--- src/rtl/day3_rucksack_scorer.sv ---
// Day 3 rucksack scorer: streams newline-delimited ASCII from a 1-cycle ROM and sums common-item priorities.
// Optional debug ports are added when DAY3_DEBUG_EN is defined.
module day3_rucksack_scorer #(
  parameter int ADDR_W     = 12,
  parameter int MAX_LINE   = 64,
  parameter int GROUP_SIZE = 3,
  parameter int SUM_W      = 32
) (
  input  logic              clk,
  input  logic              rst_n,
  input  logic              start,
  input  logic              mode,
  output logic [ADDR_W-1:0] rom_addr,
  input  logic [7:0]        rom_data,
  output logic [SUM_W-1:0]  sum,
  output logic              busy,
  output logic              done,
  output logic [15:0]       line_count,
  output logic              err
`ifdef DAY3_DEBUG_EN
  ,
  output logic [7:0]        debug_rom_out,
  output logic [63:0]       debug_comparator,
  output logic [63:0]       debug_half1,
  output logic [63:0]       debug_half2
`endif
);

  localparam int LEN_W  = $clog2(MAX_LINE + 2);
  localparam int GCNT_W = $clog2(GROUP_SIZE + 1);
  localparam logic [ADDR_W-1:0] LAST_ADDR = '1;
  localparam logic [LEN_W-1:0]  LEN_MAX   = LEN_W'(MAX_LINE);
  localparam logic [LEN_W-1:0]  LEN_SAT   = LEN_W'(MAX_LINE + 1);

  typedef enum logic [2:0] {IDLE, SCAN, HALF1, HALF2, GROUP, SCORE, FINISH} state_e;

  function automatic logic [5:0] itemPrio(input logic [7:0] b);
    if (b >= 8'h61 && b <= 8'h7A) return 6'(b - 8'h60);
    else if (b >= 8'h41 && b <= 8'h5A) return 6'(b - 8'h26);
    else return 6'd0;
  endfunction

  function automatic logic [51:0] itemBit(input logic [7:0] b);
    logic [5:0] p;
    p = itemPrio(b);
    if (p == 6'd0) return '0;
    else return 52'd1 << (p - 6'd1);
  endfunction

  function automatic logic [5:0] lowestPrio(input logic [51:0] m);
    logic [5:0] p;
    p = 6'd0;
    for (int i = 51; i >= 0; i--) begin
      if (m[i]) p = 6'(i + 1);
    end
    return p;
  endfunction

  state_e              state_q, state_d;
  logic                mode_q, mode_d;
  logic [ADDR_W-1:0]   addr_q, addr_d, base_q, base_d, nextBase_q, nextBase_d, rdAddr_q;
  logic                valid_q, valid_d, eoi_q, eoi_d;
  logic [LEN_W-1:0]    len_q, len_d, cnt_q, cnt_d;
  logic [51:0]         maskA_q, maskA_d, maskB_q, maskB_d;
  logic [51:0]         lineMask_q, lineMask_d, groupAcc_q, groupAcc_d;
  logic [GCNT_W-1:0]   gcnt_q, gcnt_d;
  logic [SUM_W-1:0]    sum_q, sum_d;
  logic [15:0]         lineCount_q, lineCount_d;
  logic                err_q, err_d, done_q, done_d;

  logic [ADDR_W-1:0]   addrNext;
  logic [51:0]         byteBit, comparator;
  logic                isNul, isNl, atEnd, lineEnd, inputEnd;
  logic [LEN_W-1:0]    lenNext, halfA, halfB;
  logic [5:0]          scorePrio;

  // rdAddr_q is the address of the byte currently on rom_data; the address never wraps past the last location
  assign addrNext   = (addr_q == LAST_ADDR) ? addr_q : addr_q + ADDR_W'(1);
  assign byteBit    = itemBit(rom_data);
  assign isNul      = (rom_data == 8'h00);
  assign isNl       = (rom_data == 8'h0A);
  assign atEnd      = (rdAddr_q == LAST_ADDR);
  assign lineEnd    = isNul | isNl | atEnd;
  assign inputEnd   = isNul | atEnd;
  assign lenNext    = (isNul || isNl) ? len_q : ((len_q == LEN_SAT) ? len_q : len_q + LEN_W'(1));
  assign halfA      = len_q >> 1;
  assign halfB      = len_q - halfA;
  assign comparator = mode_q ? groupAcc_q : (maskA_q & maskB_q);
  assign scorePrio  = lowestPrio(comparator);

  always_comb begin
    state_d     = state_q;
    mode_d      = mode_q;
    addr_d      = addr_q;
    base_d      = base_q;
    nextBase_d  = nextBase_q;
    valid_d     = valid_q;
    eoi_d       = eoi_q;
    len_d       = len_q;
    cnt_d       = cnt_q;
    maskA_d     = maskA_q;
    maskB_d     = maskB_q;
    lineMask_d  = lineMask_q;
    groupAcc_d  = groupAcc_q;
    gcnt_d      = gcnt_q;
    sum_d       = sum_q;
    lineCount_d = lineCount_q;
    err_d       = err_q;
    done_d      = done_q;

    case (state_q)
      IDLE: begin
        if (start) begin
          mode_d      = mode;
          sum_d       = '0;
          lineCount_d = '0;
          err_d       = 1'b0;
          done_d      = 1'b0;
          base_d      = '0;
          addr_d      = '0;
          valid_d     = 1'b0;
          eoi_d       = 1'b0;
          len_d       = '0;
          cnt_d       = '0;
          maskA_d     = '0;
          maskB_d     = '0;
          lineMask_d  = '0;
          gcnt_d      = '0;
          state_d     = mode ? GROUP : SCAN;
        end
      end

      SCAN: begin
        addr_d  = addrNext;
        valid_d = 1'b1;
        if (valid_q) begin
          len_d = lenNext;
          if (lineEnd) begin
            eoi_d      = inputEnd;
            nextBase_d = rdAddr_q + ADDR_W'(1);
            if (lenNext == '0 || lenNext > LEN_MAX) begin
              if (lenNext > LEN_MAX) err_d = 1'b1;
              if (inputEnd) begin
                state_d = FINISH;
              end else begin
                base_d  = rdAddr_q + ADDR_W'(1);
                addr_d  = rdAddr_q + ADDR_W'(1);
                valid_d = 1'b0;
                len_d   = '0;
              end
            end else begin
              addr_d  = base_q;
              valid_d = 1'b0;
              cnt_d   = '0;
              state_d = ((lenNext >> 1) == '0) ? HALF2 : HALF1;
            end
          end
        end
      end

      // HALF1 hands over to HALF2 without a bubble: the next address is already in flight
      HALF1: begin
        addr_d  = addrNext;
        valid_d = 1'b1;
        if (valid_q) begin
          maskA_d = maskA_q | byteBit;
          cnt_d   = cnt_q + LEN_W'(1);
          if (cnt_q + LEN_W'(1) == halfA) begin
            cnt_d   = '0;
            state_d = HALF2;
          end
        end
      end

      HALF2: begin
        addr_d  = addrNext;
        valid_d = 1'b1;
        if (valid_q) begin
          maskB_d = maskB_q | byteBit;
          cnt_d   = cnt_q + LEN_W'(1);
          if (cnt_q + LEN_W'(1) == halfB) begin
            if (len_q[0]) err_d = 1'b1;
            state_d = SCORE;
          end
        end
      end

      GROUP: begin
        addr_d  = addrNext;
        valid_d = 1'b1;
        if (valid_q) begin
          len_d      = lenNext;
          lineMask_d = lineMask_q | byteBit;
          if (lineEnd) begin
            len_d      = '0;
            lineMask_d = '0;
            if (lenNext != '0) begin
              groupAcc_d = ((gcnt_q == '0) ? '1 : groupAcc_q) & (lineMask_q | byteBit);
              if (gcnt_q == GCNT_W'(GROUP_SIZE - 1)) begin
                gcnt_d     = '0;
                eoi_d      = inputEnd;
                nextBase_d = rdAddr_q + ADDR_W'(1);
                state_d    = SCORE;
              end else begin
                gcnt_d = gcnt_q + GCNT_W'(1);
                if (inputEnd) begin
                  err_d   = 1'b1;
                  state_d = FINISH;
                end
              end
            end else if (inputEnd) begin
              if (gcnt_q != '0) err_d = 1'b1;
              state_d = FINISH;
            end
          end
        end
      end

      SCORE: begin
        sum_d       = sum_q + SUM_W'(scorePrio);
        lineCount_d = lineCount_q + 16'd1;
        if (comparator == '0) err_d = 1'b1;
        maskA_d    = '0;
        maskB_d    = '0;
        lineMask_d = '0;
        len_d      = '0;
        cnt_d      = '0;
        valid_d    = 1'b0;
        if (eoi_q) begin
          state_d = FINISH;
        end else begin
          base_d  = nextBase_q;
          addr_d  = nextBase_q;
          state_d = mode_q ? GROUP : SCAN;
        end
      end

      FINISH: begin
        valid_d = 1'b0;
        state_d = IDLE;
      end

      default: state_d = IDLE;
    endcase

    if (state_d == FINISH) done_d = 1'b1;
  end

  always_ff @(posedge clk or negedge rst_n) begin
    if (!rst_n) begin
      state_q     <= IDLE;
      mode_q      <= 1'b0;
      addr_q      <= '0;
      base_q      <= '0;
      nextBase_q  <= '0;
      rdAddr_q    <= '0;
      valid_q     <= 1'b0;
      eoi_q       <= 1'b0;
      len_q       <= '0;
      cnt_q       <= '0;
      maskA_q     <= '0;
      maskB_q     <= '0;
      lineMask_q  <= '0;
      groupAcc_q  <= '0;
      gcnt_q      <= '0;
      sum_q       <= '0;
      lineCount_q <= '0;
      err_q       <= 1'b0;
      done_q      <= 1'b0;
    end else begin
      state_q     <= state_d;
      mode_q      <= mode_d;
      addr_q      <= addr_d;
      base_q      <= base_d;
      nextBase_q  <= nextBase_d;
      rdAddr_q    <= addr_q;
      valid_q     <= valid_d;
      eoi_q       <= eoi_d;
      len_q       <= len_d;
      cnt_q       <= cnt_d;
      maskA_q     <= maskA_d;
      maskB_q     <= maskB_d;
      lineMask_q  <= lineMask_d;
      groupAcc_q  <= groupAcc_d;
      gcnt_q      <= gcnt_d;
      sum_q       <= sum_d;
      lineCount_q <= lineCount_d;
      err_q       <= err_d;
      done_q      <= done_d;
    end
  end

  assign rom_addr   = addr_q;
  assign sum        = sum_q;
  assign line_count = lineCount_q;
  assign err        = err_q;
  assign done       = done_q;
  assign busy       = (state_q == SCAN) || (state_q == HALF1) || (state_q == HALF2) ||
                      (state_q == GROUP) || (state_q == SCORE);

`ifdef DAY3_DEBUG_EN
  logic [7:0] debugRom_q;

  always_ff @(posedge clk or negedge rst_n) begin
    if (!rst_n) debugRom_q <= '0;
    else        debugRom_q <= rom_data;
  end

  assign debug_rom_out    = debugRom_q;
  assign debug_comparator = {12'd0, comparator};
  assign debug_half1      = {12'd0, (mode_q ? groupAcc_q : maskA_q)};
  assign debug_half2      = {12'd0, (mode_q ? lineMask_q : maskB_q)};
`endif

endmodule

--- config.mk ---
export PLATFORM = asap7
export DESIGN_NAME = day3_rucksack_scorer
export DESIGN_NICKNAME = d
export VERILOG_FILES = /design/src/rtl/day3_rucksack_scorer.sv
export SDC_FILE = /design/constraint.sdc
export NUM_CORES = 1
export LEC_CHECK = 0
export BUFFER_PORTS_ARGS = -buffer_cell BUFx2_ASAP7_75t_R
export CORE_MARGIN = 2.5
export CORE_UTILIZATION = 45
export CORNER = WC
export DETAILED_ROUTE_END_ITERATION = 6
export GPL_ROUTABILITY_DRIVEN = 0
export SETUP_SLACK_MARGIN = 15.0
export SYNTH_ARGS = -nofsm -noshare
export SYNTH_HDL_FRONTEND = slang
export SYNTH_SLANG_ARGS = --single-unit
--- constraint.sdc ---
# times in ps, capacitances in fF
create_clock -name clk -period 1870 [get_ports clk]
set_input_delay 93.5 -clock clk [delete_from_list [all_inputs] [get_ports clk]]
set_output_delay 93.5 -clock clk [all_outputs]
set_load 10 [all_outputs]
==> impl_metrics.tcl, run 1 <==
set metrics [dict create \
    outcome "finished, final reports clean" \
    maxCapViolations 0 \
    grt_max_degree 83 \
    slowest_stage "BUFx2" \
    peakVddDrop_uv 792 \
    cpPeakStageDelay_ps 138 \
    tightest_slew_ps 277 \
    synthCells 1941 \
    numCtsBuffers 21 \
    drt_iter0_drc 558 \
    area_delta_synth_final_pct 9.73 \
    multi_input_area_um2 133 \
    nNetsFinal 2283 \
    hold_viol_final 0 \
    slew_violations 0 \
    ctsRootBufferMaster "BUFx8" \
    syn_area_per_cell_um2 0.142 \
    drive_gt1_share_pct 23.3 \
    crit_arrival_ps 1260 \
    clock_path_buffers 3 \
    fin_crit_sh_pct 60.9 \
    post_cts_resized 0 \
    worstHoldPathType "in2async" \
    cp-start-kind "flip-flop" \
    hold_buffers 1 \
    wirelength_um 6530 \
    regArea_um2 124 \
    cp_cell_sequence "BUFx5 > INVx3 > BUFx2 > AOI21x1 > OR5x1 > OR4x1 > NOR2x1 > AO21x1 > AND2x2 > XNOR2x2 > OR4x1 > AOI211x1 > NOR2x1 > BUFx2 > OR5x1 > AO21x1" \
    path_clk_slew_ps 24 \
    ys_types 39 \
    start_util_pct 45.9 \
    postCtsSetupRepairBufs 0 \
    rsz0062_at_grt "false" \
    grt_pass1_wl_um 10000 \
    clkLatencyLatePin_ps 131 \
    syn_area_um2 275 \
    fillers 3048 \
    crit_fanout 58 \
    dp_hpwl_um 4500 \
    grt_usage_pct 8.55 \
    globalRouteOverflowTotal 0 \
    vias 20000 \
    port_buffers 74 \
    num_rows 90 \
    die_x_um 29.7 \
    ys_ff_latch 328 \
    synthArstFlopShare_pct 100 \
    max_freq_mhz 878 \
    ant_nets 0 \
    wl_per_cell_um 2.65 \
    route.detailed.drc 0 \
    endpoint_kind "flip-flop" \
    insertedDiodeCount 0 \
    tns_ps 0 \
    die-area_um2 882 \
    drt_pass1_iterations 5 \
    min_period_ps 1139 \
    powerDensity_mw_per_mm2 2160 \
    grt_pass1_vias 17500 \
    setup_viol 0 \
    final_cell_mix "328 x DFFASRHQNx1, 328 x TIEHIx1, 213 x OA21x2, 198 x INVx1, 170 x AO21x1" \
    viasPerCell 8.13 \
    synth_flop_cell "DFFASRHQNx1" \
    cts_tree "built" \
    core-area_um2 598 \
    die_y_um 29.7 \
    finalClockSkew_ps 12.9 \
    worstSetupPathType "reg2reg" \
    p_leak_nw 3050 \
    relSlewSlack_pct 13.4 \
    crit_required_ps 1992 \
    htree_num_levels 1 \
    seq_area_frac_synth_pct 45.3 \
    p_total_w 0.000650 \
    io_pins 75 \
    cts_sinks 328 \
    yosys_warnings 1 \
]
-- logic make-up (layout without fill, tap and decap cells) --
kind of cell    Yosys count  in the layout  share of synthesized area (%)
fa+ha+maj                 6              6                          0.313
buf+inv                 318            332                           6.35
other cells               1            328                         0.0159
compound gates          648            648                           25.8
xor+xnor                 36             36                           2.10
simple gates            604            604                           20.1
flops                   328            328                           45.3
-- path summary, 6_finish.rpt --
kind | start | end | slack, ps | cells after the start
min in group clk | mode | mode_q | 26 | 3
setup / recovery | mode_q | sum[25] | 731 | 16
max in group asynchronous | rst_n | maskB_q[20] | 1483 | 4
hold reg to reg | lineMask_q[42] | lineMask_q[42] | 83 | 1
setup reg to reg | mode_q | sum[25] | 731 | 16
hold / removal | rst_n | sum[20] | 8 | 2
-- cells in the mapped netlist (all sizes together), types with 13 or more instances --
master | count | area [um2]
OR2 | 47 | 4.11
OAI22 | 70 | 10.2
AND2 | 56 | 4.90
AND4 | 30 | 3.06
INV | 200 | 8.78
OR3 | 89 | 7.79
NAND2 | 98 | 8.57
OR4 | 45 | 4.59
AO32 | 63 | 7.35
NOR2 | 147 | 12.9
AND5 | 13 | 1.52
DFFASRHQN | 328 | 124
OA21 | 213 | 21.7
AOI21 | 20 | 2.33
OA211 | 31 | 3.62
BUF | 118 | 8.68
AND3 | 58 | 5.09
OR5 | 13 | 1.52
AO21 | 170 | 14.9
XNOR2 | 31 | 4.97
OAI21 | 50 | 5.83
-- worst max-delay path, delay by kind of cell (launching register included) --
kind,cells,cell delay (ps)
buffers and inverters,4,396
DFF,1,87
xor gates and xnor gates,1,59
AOI/OAI and AO/OA,4,155
and+or+nand+nor,7,400
-- cell type report --
cell class	instances	area share, %
clock buffer	26	2.41
clock inverter	9	0.334
inverter	200	2.92
multi-input combinational	1294	44.1
sequential	328	41.3
tap	180	1.74
tie	328	4.76
timing repair buffer	97	2.51
-- through the flow --
| stage | instances | instance area, um2 | hold WS (ps) | setup WS, ps | util (%) |
|---|---|---|---|---|---|
| global route | 2462 | 301 | 1.76 | 687 | 50.4 |
| detailed placement | 2426 | 293 | 82.5 | 738 | 49.0 |
| floorplan | 2268 | 289 | 65.3 | 1014 | - |
| CTS | 2462 | 301 | 7.83 | 728 | 50.4 |
| finish | 2462 | 301 | 8.34 | 731 | 50.4 |
| global placement | 2426 | 293 | 82.1 | 759 | 49.0 |
-- per-layer routing --
metal,wire [um],global-route usage [%],part of all wire [%],up-vias
M1,-,-,-,7152
M2,2600,21.5,40,11500
M3,3270,17.7,50,1245
M4,573,1.31,8.8,82
M5,93,0.903,1.4,0
M6,0,0,0,0
M7,0,0,0,-
-- registers in the layout (all words and copies together), names as in the netlist --
signal,count
done,1
maskA_q,52
mode_q,1
valid_q,1
rdAddr_q,12
nextBase_q,12
gcnt_q,2
eoi_q,1
base_q,12
line_count,16
state_q,3
err,1
lineMask_q,52
maskB_q,52
rom_addr,12
groupAcc_q,52
sum,32
len_q,7
cnt_q,7
-- power breakdown --
| part | switching, W | leakage [nW] | internal (W) |
|---|---|---|---|
| clock network | 0.0000594 | 169 | 0.0000659 |
| logic | 0.000203 | 2190 | 0.000138 |
| registers | 0.0000241 | 695 | 0.000157 |
| total | 0.000286 | 3050 | 0.000361 |
No activity file was read; power rests on OpenSTA's default activity.
==> run 2: changes to the inputs <==
--- a/config.mk
+++ b/config.mk
@@ -5,6 +5,7 @@
 export SDC_FILE = /design/constraint.sdc
 export NUM_CORES = 1
 export LEC_CHECK = 0
+export ABC_AREA = 1
 export BUFFER_PORTS_ARGS = -buffer_cell BUFx2_ASAP7_75t_R
 export CORE_MARGIN = 2.5
 export CORE_UTILIZATION = 45
==> constraint.sdc (replaced) <==
# times in ps, capacitances in fF
create_clock -name clk -period 1080 [get_ports clk]
set_input_delay 54 -clock clk [delete_from_list [all_inputs] [get_ports clk]]
set_output_delay 54 -clock clk [all_outputs]
set_load 10 [all_outputs]
==> run 2 against run 1 <==
  * Combinational power increased by 45%
  * Clock-buffer cell count did not move
  * Final area rose by 3.9%
  * Worst setup slack lost 680 ps
  * Worst hold slack gained 7.7 ps
  * Synthesized cell count increased by 7.9%
  * Die area is 2.1% higher
  * Clock power up 76%
  * First-iteration DRC count is 22% lower
  * Via count rose by 1.2%
  * Area after synthesis rose by 2.6%
  * Largest cell class unchanged
  * Highest routed layer unchanged
==> impl_metrics.tcl, run 2 <==
set metrics [dict create \
    dp_hpwl_um 4840 \
    final_util_pct 51.1 \
    endpoint_kind "flip-flop" \
    drive_gt1_share_pct 21.8 \
    tns_ps 0 \
    path_common_cell "AOI21x1" \
    rsz0062_at_grt "true" \
    clock_path_buffers 3 \
    min_period_ps 1030 \
    io_pins 75 \
    synth_flop_cell "DFFASRHQNx1" \
    powerDensity_mw_per_mm2 3170 \
    ctsRootBufferMaster "BUFx8" \
    vias 20300 \
    grt_pass1_wl_um 10300 \
    path_clk_slew_ps 23 \
    finalClockSkew_ps 14.8 \
    grt_usage_pct 8.81 \
    syn_area_um2 282 \
    numCtsBuffers 21 \
    slew_violations 0 \
    worstSetupPathType "reg2reg" \
    grt_max_degree 79 \
    insertedDiodeCount 0 \
    nNetsFinal 2489 \
    cp-start-kind "flip-flop" \
    area_delta_synth_final_pct 11.2 \
    die_y_um 30.0 \
    relSlewSlack_pct 14.5 \
    max_freq_mhz 971 \
    fillers 3304 \
    setup_viol 0 \
    hold_ws_ps 16.1 \
    num_rows 91 \
    p_leak_nw 3390 \
    fin_crit_sh_pct 95.4 \
    synth_top_area_share_pct 44.1 \
    final_cell_mix "328 x DFFASRHQNx1, 328 x TIEHIx1, 318 x INVx1, 169 x AO21x1, 162 x NOR2x1" \
    die_x_um 30.0 \
    maxCapViolations 0 \
    hold_viol_final 0 \
    synth_common_cells "328 x DFFASRHQNx1, 321 x INVx1, 170 x AO21x1, 162 x NOR2x1, 155 x NAND2x1" \
    dp_cells 2613 \
    cts_tree "built" \
    crit_arrival_ps 1123 \
    seq_area_frac_synth_pct 44.1 \
    yosys_warnings 1 \
    drt_pass1_iterations 4 \
    ys_types 39 \
    grt_pass1_vias 18000 \
    htree_num_levels 1 \
    cts_sinks 328 \
    route.detailed.drc 0 \
    peakVddDrop_uv 1700 \
    ys_ff_latch 328 \
    outcome "finished, final reports clean" \
    synthCells 2094 \
    wl_per_cell_um 2.54 \
    worstHoldPathType "in2reg" \
    start_util_pct 46.0 \
    ant_nets 0 \
    slowest_stage "DFFASRHQNx1" \
    clkLatencyLatePin_ps 135 \
    port_buffers 74 \
    syn_area_per_cell_um2 0.135 \
    viasPerCell 7.59 \
    synth_top_cell_by_area "DFFASRHQNx1" \
    cpPeakStageDelay_ps 123 \
    globalRouteOverflowTotal 0 \
    die-area_um2 901 \
    drt_iter0_drc 438 \
    fin_cells 2672 \
    crit_fanout 8 \
    core-area_um2 613 \
    wirelength_um 6800 \
    crit_required_ps 1173 \
    tightest_slew_ps 274 \
    synth.most_common_cell "DFFASRHQNx1" \
    dr_wl_m3_um 3280 \
    m4_length_um 621 \
    synthTopCellsByArea "DFFASRHQNx1 44%, AOI21x1 6.0%, AO21x1 5.3%" \
    wl_m2_um 2820 \
    synthArstFlopShare_pct 100 \
]
==> run 2: routing by layer <==
metal | share of wire, % | GRT usage, % | up-vias
M7 | 0 | 0 | -
M4 | 9.1 | 1.70 | 97
M6 | 0 | 0 | 0
M1 | - | - | 7310
M5 | 1.2 | 0.845 | 0
M2 | 41 | 22.4 | 11700
M3 | 48 | 17.8 | 1128
==> run 2: report_power, final <==
part,switching (W),internal (W)
Clock,0.000106,0.000115
Sequential,0.0000328,0.000239
Combinational,0.000315,0.000181
==> run 2: final timing paths <==
| kind | start | to | slack [ps] | cells past startpoint |
|---|---|---|---|---|
| min in group asynchronous | rst_n | line_count[15] | 18 | 4 |
| max | mode_q | sum[28] | 50 | 31 |
| max in group asynchronous | rst_n | maskA_q[45] | 941 | 4 |
| min reg2reg | lineMask_q[25] | lineMask_q[25] | 80 | 1 |
| min | rom_data[4] | groupAcc_q[51] | 16 | 4 |
| max reg2reg | mode_q | sum[28] | 50 | 31 |
==> run 2: timing repair <==
action | CTS | global route
setup buffers | 0 | 15
setup endpoints to repair | 0 | 3
hold buffers | 5 | 0
endpoints found under the hold margin | 71 | 0
==> run 2: final cells by class <==
cell class / count / area, um2 / area share [%]
clock inverter: 11 / 1.49 / 0.475
inverter: 323 / 14.2 / 4.54
tie: 328 / 14.3 / 4.58
timing repair buffer: 137 / 11.0 / 3.51
tap: 182 / 5.31 / 1.69
sequential: 328 / 124 / 39.7
clock buffer: 26 / 7.23 / 2.31
multi-input combinational: 1337 / 135 / 43.2
==> run 2: kinds of logic after synthesis <==
group                      share of synthesized area [%]
AOI/OAI and AO/OA                                   22.7
xor gates and xnor gates                            2.68
adders and majority gates                         0.0725
buffers and inverters                               7.80
DFF                                                 44.1
other                                             0.0155
and+or+nand+nor                                     22.6
==> run 2: metrics by stage <==
step / cell area [um2] / worst slack, ps / power [W]
2_1_floorplan: 296 / 91.7 / 0.000691
3_3_place_gp: 303 / 53.2 / 0.000761
3_5_place_dp: 303 / 40.3 / 0.000764
4_1_cts: 312 / 30.7 / 0.000987
5_1_grt: 313 / 5.82 / 0.00103
6_report: 313 / 49.7 / 0.000993
==> run 2: critical path, delay by kind of cell, from the launching register on <==
| kind | cells | cell delay (ps) |
|---|---|---|
| AOI/OAI and AO/OA | 24 | 559 |
| and+or+nand+nor | 4 | 165 |
| DFF | 1 | 123 |
| buffers and inverters | 1 | 59 |
| adders and majority gates | 1 | 45 |
| xor gates and xnor gates | 1 | 33 |
==> run 3: changes to the inputs <==
--- a/config.mk
+++ b/config.mk
@@ -10,6 +10,7 @@
 export CORE_MARGIN = 2.5
 export CORE_UTILIZATION = 45
 export CORNER = WC
+export CTS_BUF_LIST = BUFx8_ASAP7_75t_R
 export DETAILED_ROUTE_END_ITERATION = 6
 export GPL_ROUTABILITY_DRIVEN = 0
 export SETUP_SLACK_MARGIN = 15.0
==> run 3 against run 2 <==
  * Sequential power about the same
  * Global-route usage grew 0.15 points
  * Via count up 0.51%
  * Clock skew is 6.0 ps lower
  * Final area rose by 0.50%
  * Critical path type unchanged
  * Routed wire length increased by 1.2%
  * Critical path depth stayed put
  * Fmax up 0.13%
  * Non-clock buffer count decreased by 2
==> impl_metrics.tcl, run 3 (synthesized netlist as in run 2, its figures left out) <==
set metrics [dict create \
    relSlewSlack_pct 18.4 \
    setup_viol 0 \
    slowest_stage "DFFASRHQNx1" \
    viasPerCell 7.53 \
    area_delta_synth_final_pct 11.8 \
    maxCapViolations 0 \
    grt_pass1_vias 18100 \
    slew_violations 0 \
    insertedDiodeCount 0 \
    m4_length_um 631 \
    die_x_um 30.0 \
    nNetsFinal 2509 \
    core-area_um2 613 \
    worstHoldPathType "in2async" \
    path_clk_slew_ps 22 \
    drt_pass1_iterations 4 \
    cts_sinks 328 \
    vias 20400 \
    final_util_pct 51.4 \
    path_common_cell "AOI21x1" \
    num_rows 91 \
    port_buffers 74 \
    crit_fanout 8 \
    peakVddDrop_uv 1700 \
    outcome "finished, final reports clean" \
    tightest_slew_ps 261 \
    start_util_pct 46.0 \
    ctsRootBufferMaster "BUFx8" \
    htree_num_levels 2 \
    drt_iter0_drc 413 \
    io_pins 75 \
    route.detailed.drc 0 \
    globalRouteOverflowTotal 0 \
    dp_hpwl_um 4840 \
    clock_path_buffers 3 \
    ant_nets 0 \
    die_y_um 30.0 \
    wl_m2_um 2820 \
    final_cell_mix "332 x INVx1, 328 x DFFASRHQNx1, 328 x TIEHIx1, 169 x AO21x1, 162 x NOR2x1" \
    hold_ws_ps 4.16 \
    grt_pass1_wl_um 10400 \
    crit_required_ps 1167 \
    wl_per_cell_um 2.54 \
    wirelength_um 6880 \
    p_leak_nw 3400 \
    final_common_cell "INVx1" \
    fin_crit_sh_pct 95.3 \
    hold_viol_final 0 \
    grt_max_degree 79 \
    grt_usage_pct 8.96 \
    dr_wl_m3_um 3310 \
    cpPeakStageDelay_ps 122 \
    reg2reg_from "mode_q" \
    cts_tree "built" \
    numCtsBuffers 43 \
    die-area_um2 901 \
    crit_arrival_ps 1115 \
    cp-start-kind "flip-flop" \
    drive_gt1_share_pct 22.3 \
    min_period_ps 1029 \
    worstSetupPathType "reg2reg" \
    powerDensity_mw_per_mm2 3210 \
    finalClockSkew_ps 8.84 \
    endpoint_kind "flip-flop" \
    cp-startpoint "mode_q" \
    rsz0062_at_grt "true" \
    tns_ps 0 \
    clkLatencyLatePin_ps 123 \
    max_freq_mhz 972 \
]
## run 3: cell count changes in the layout (fill, tap and decap cells not counted), sizes merged
cell / before / now
BUF: 163 / 189
CKINVDC: 2 / 0
INV: 332 / 343
## run 3: path summary, 6_finish.rpt
path	end	slack, ps	cells after the start
worst max-delay path	sum[28]	51	31
worst min-delay path	line_count[15]	4	3
worst max register to register	sum[28]	51	31
worst min register to register	lineMask_q[25]	83	1
max in group asynchronous	maskB_q[45]	963	3
min in group clk	sum[21]	10	3
## run 3: stage by stage
step,total power [W],cell area [um2],worst slack [ps],std cells
floorplan,0.000691,296,91.7,2421
global placement,0.000761,303,53.2,2613
detailed placement,0.000764,303,40.3,2613
CTS,0.00100,313,34.7,2689
global route,0.00105,315,9.79,2707
finish,0.00101,315,51.0,2707
## run 3: final cells by class
cell class | count | area, um2
Clock buffer | 54 | 9.45
Inverter | 323 | 14.2
Timing Repair Buffer | 135 | 10.9
Multi-Input combinational cell | 1337 | 135
Fill cell | 3357 | 298
Tie cell | 328 | 14.3
Sequential cell | 328 | 124
Clock inverter | 20 | 0.991
Tap cell | 182 | 5.31
## run 3: power breakdown
group	switching [W]	internal (W)
Sequential	0.0000329	0.000239
Combinational	0.000316	0.000181
Clock	0.000103	0.000135
Total	0.000452	0.000555
## run 3: layer usage
| layer | share of wire [%] | GRT usage, % | up-vias |
|---|---|---|---|
| M3 | 48 | 17.8 | 1135 |
| M5 | 1.6 | 1.16 | 10 |
| M2 | 41 | 22.6 | 11700 |
| M1 | - | - | 7365 |
| M6 | 0.16 | 0.0808 | 0 |
| M7 | 0 | 0 | - |
| M4 | 9.2 | 2.01 | 123 |
## run 3: what timing repair did
| item | in CTS | in global routing |
|---|---|---|
| hold buffers | 2 | 1 |
| endpoints found under the setup margin | 0 | 1 |
| endpoints found under the hold margin | 64 | 1 |
| setup buffers | 0 | 15 |
## run 3: worst max-delay path, delay by kind of cell, from the launching register on
kind            cells  cell delay [ps]
xor+xnor            1               33
flops               1              122
buf+inv             1               59
fa+ha+maj           1               45
simple gates        4              166
compound gates     24              560
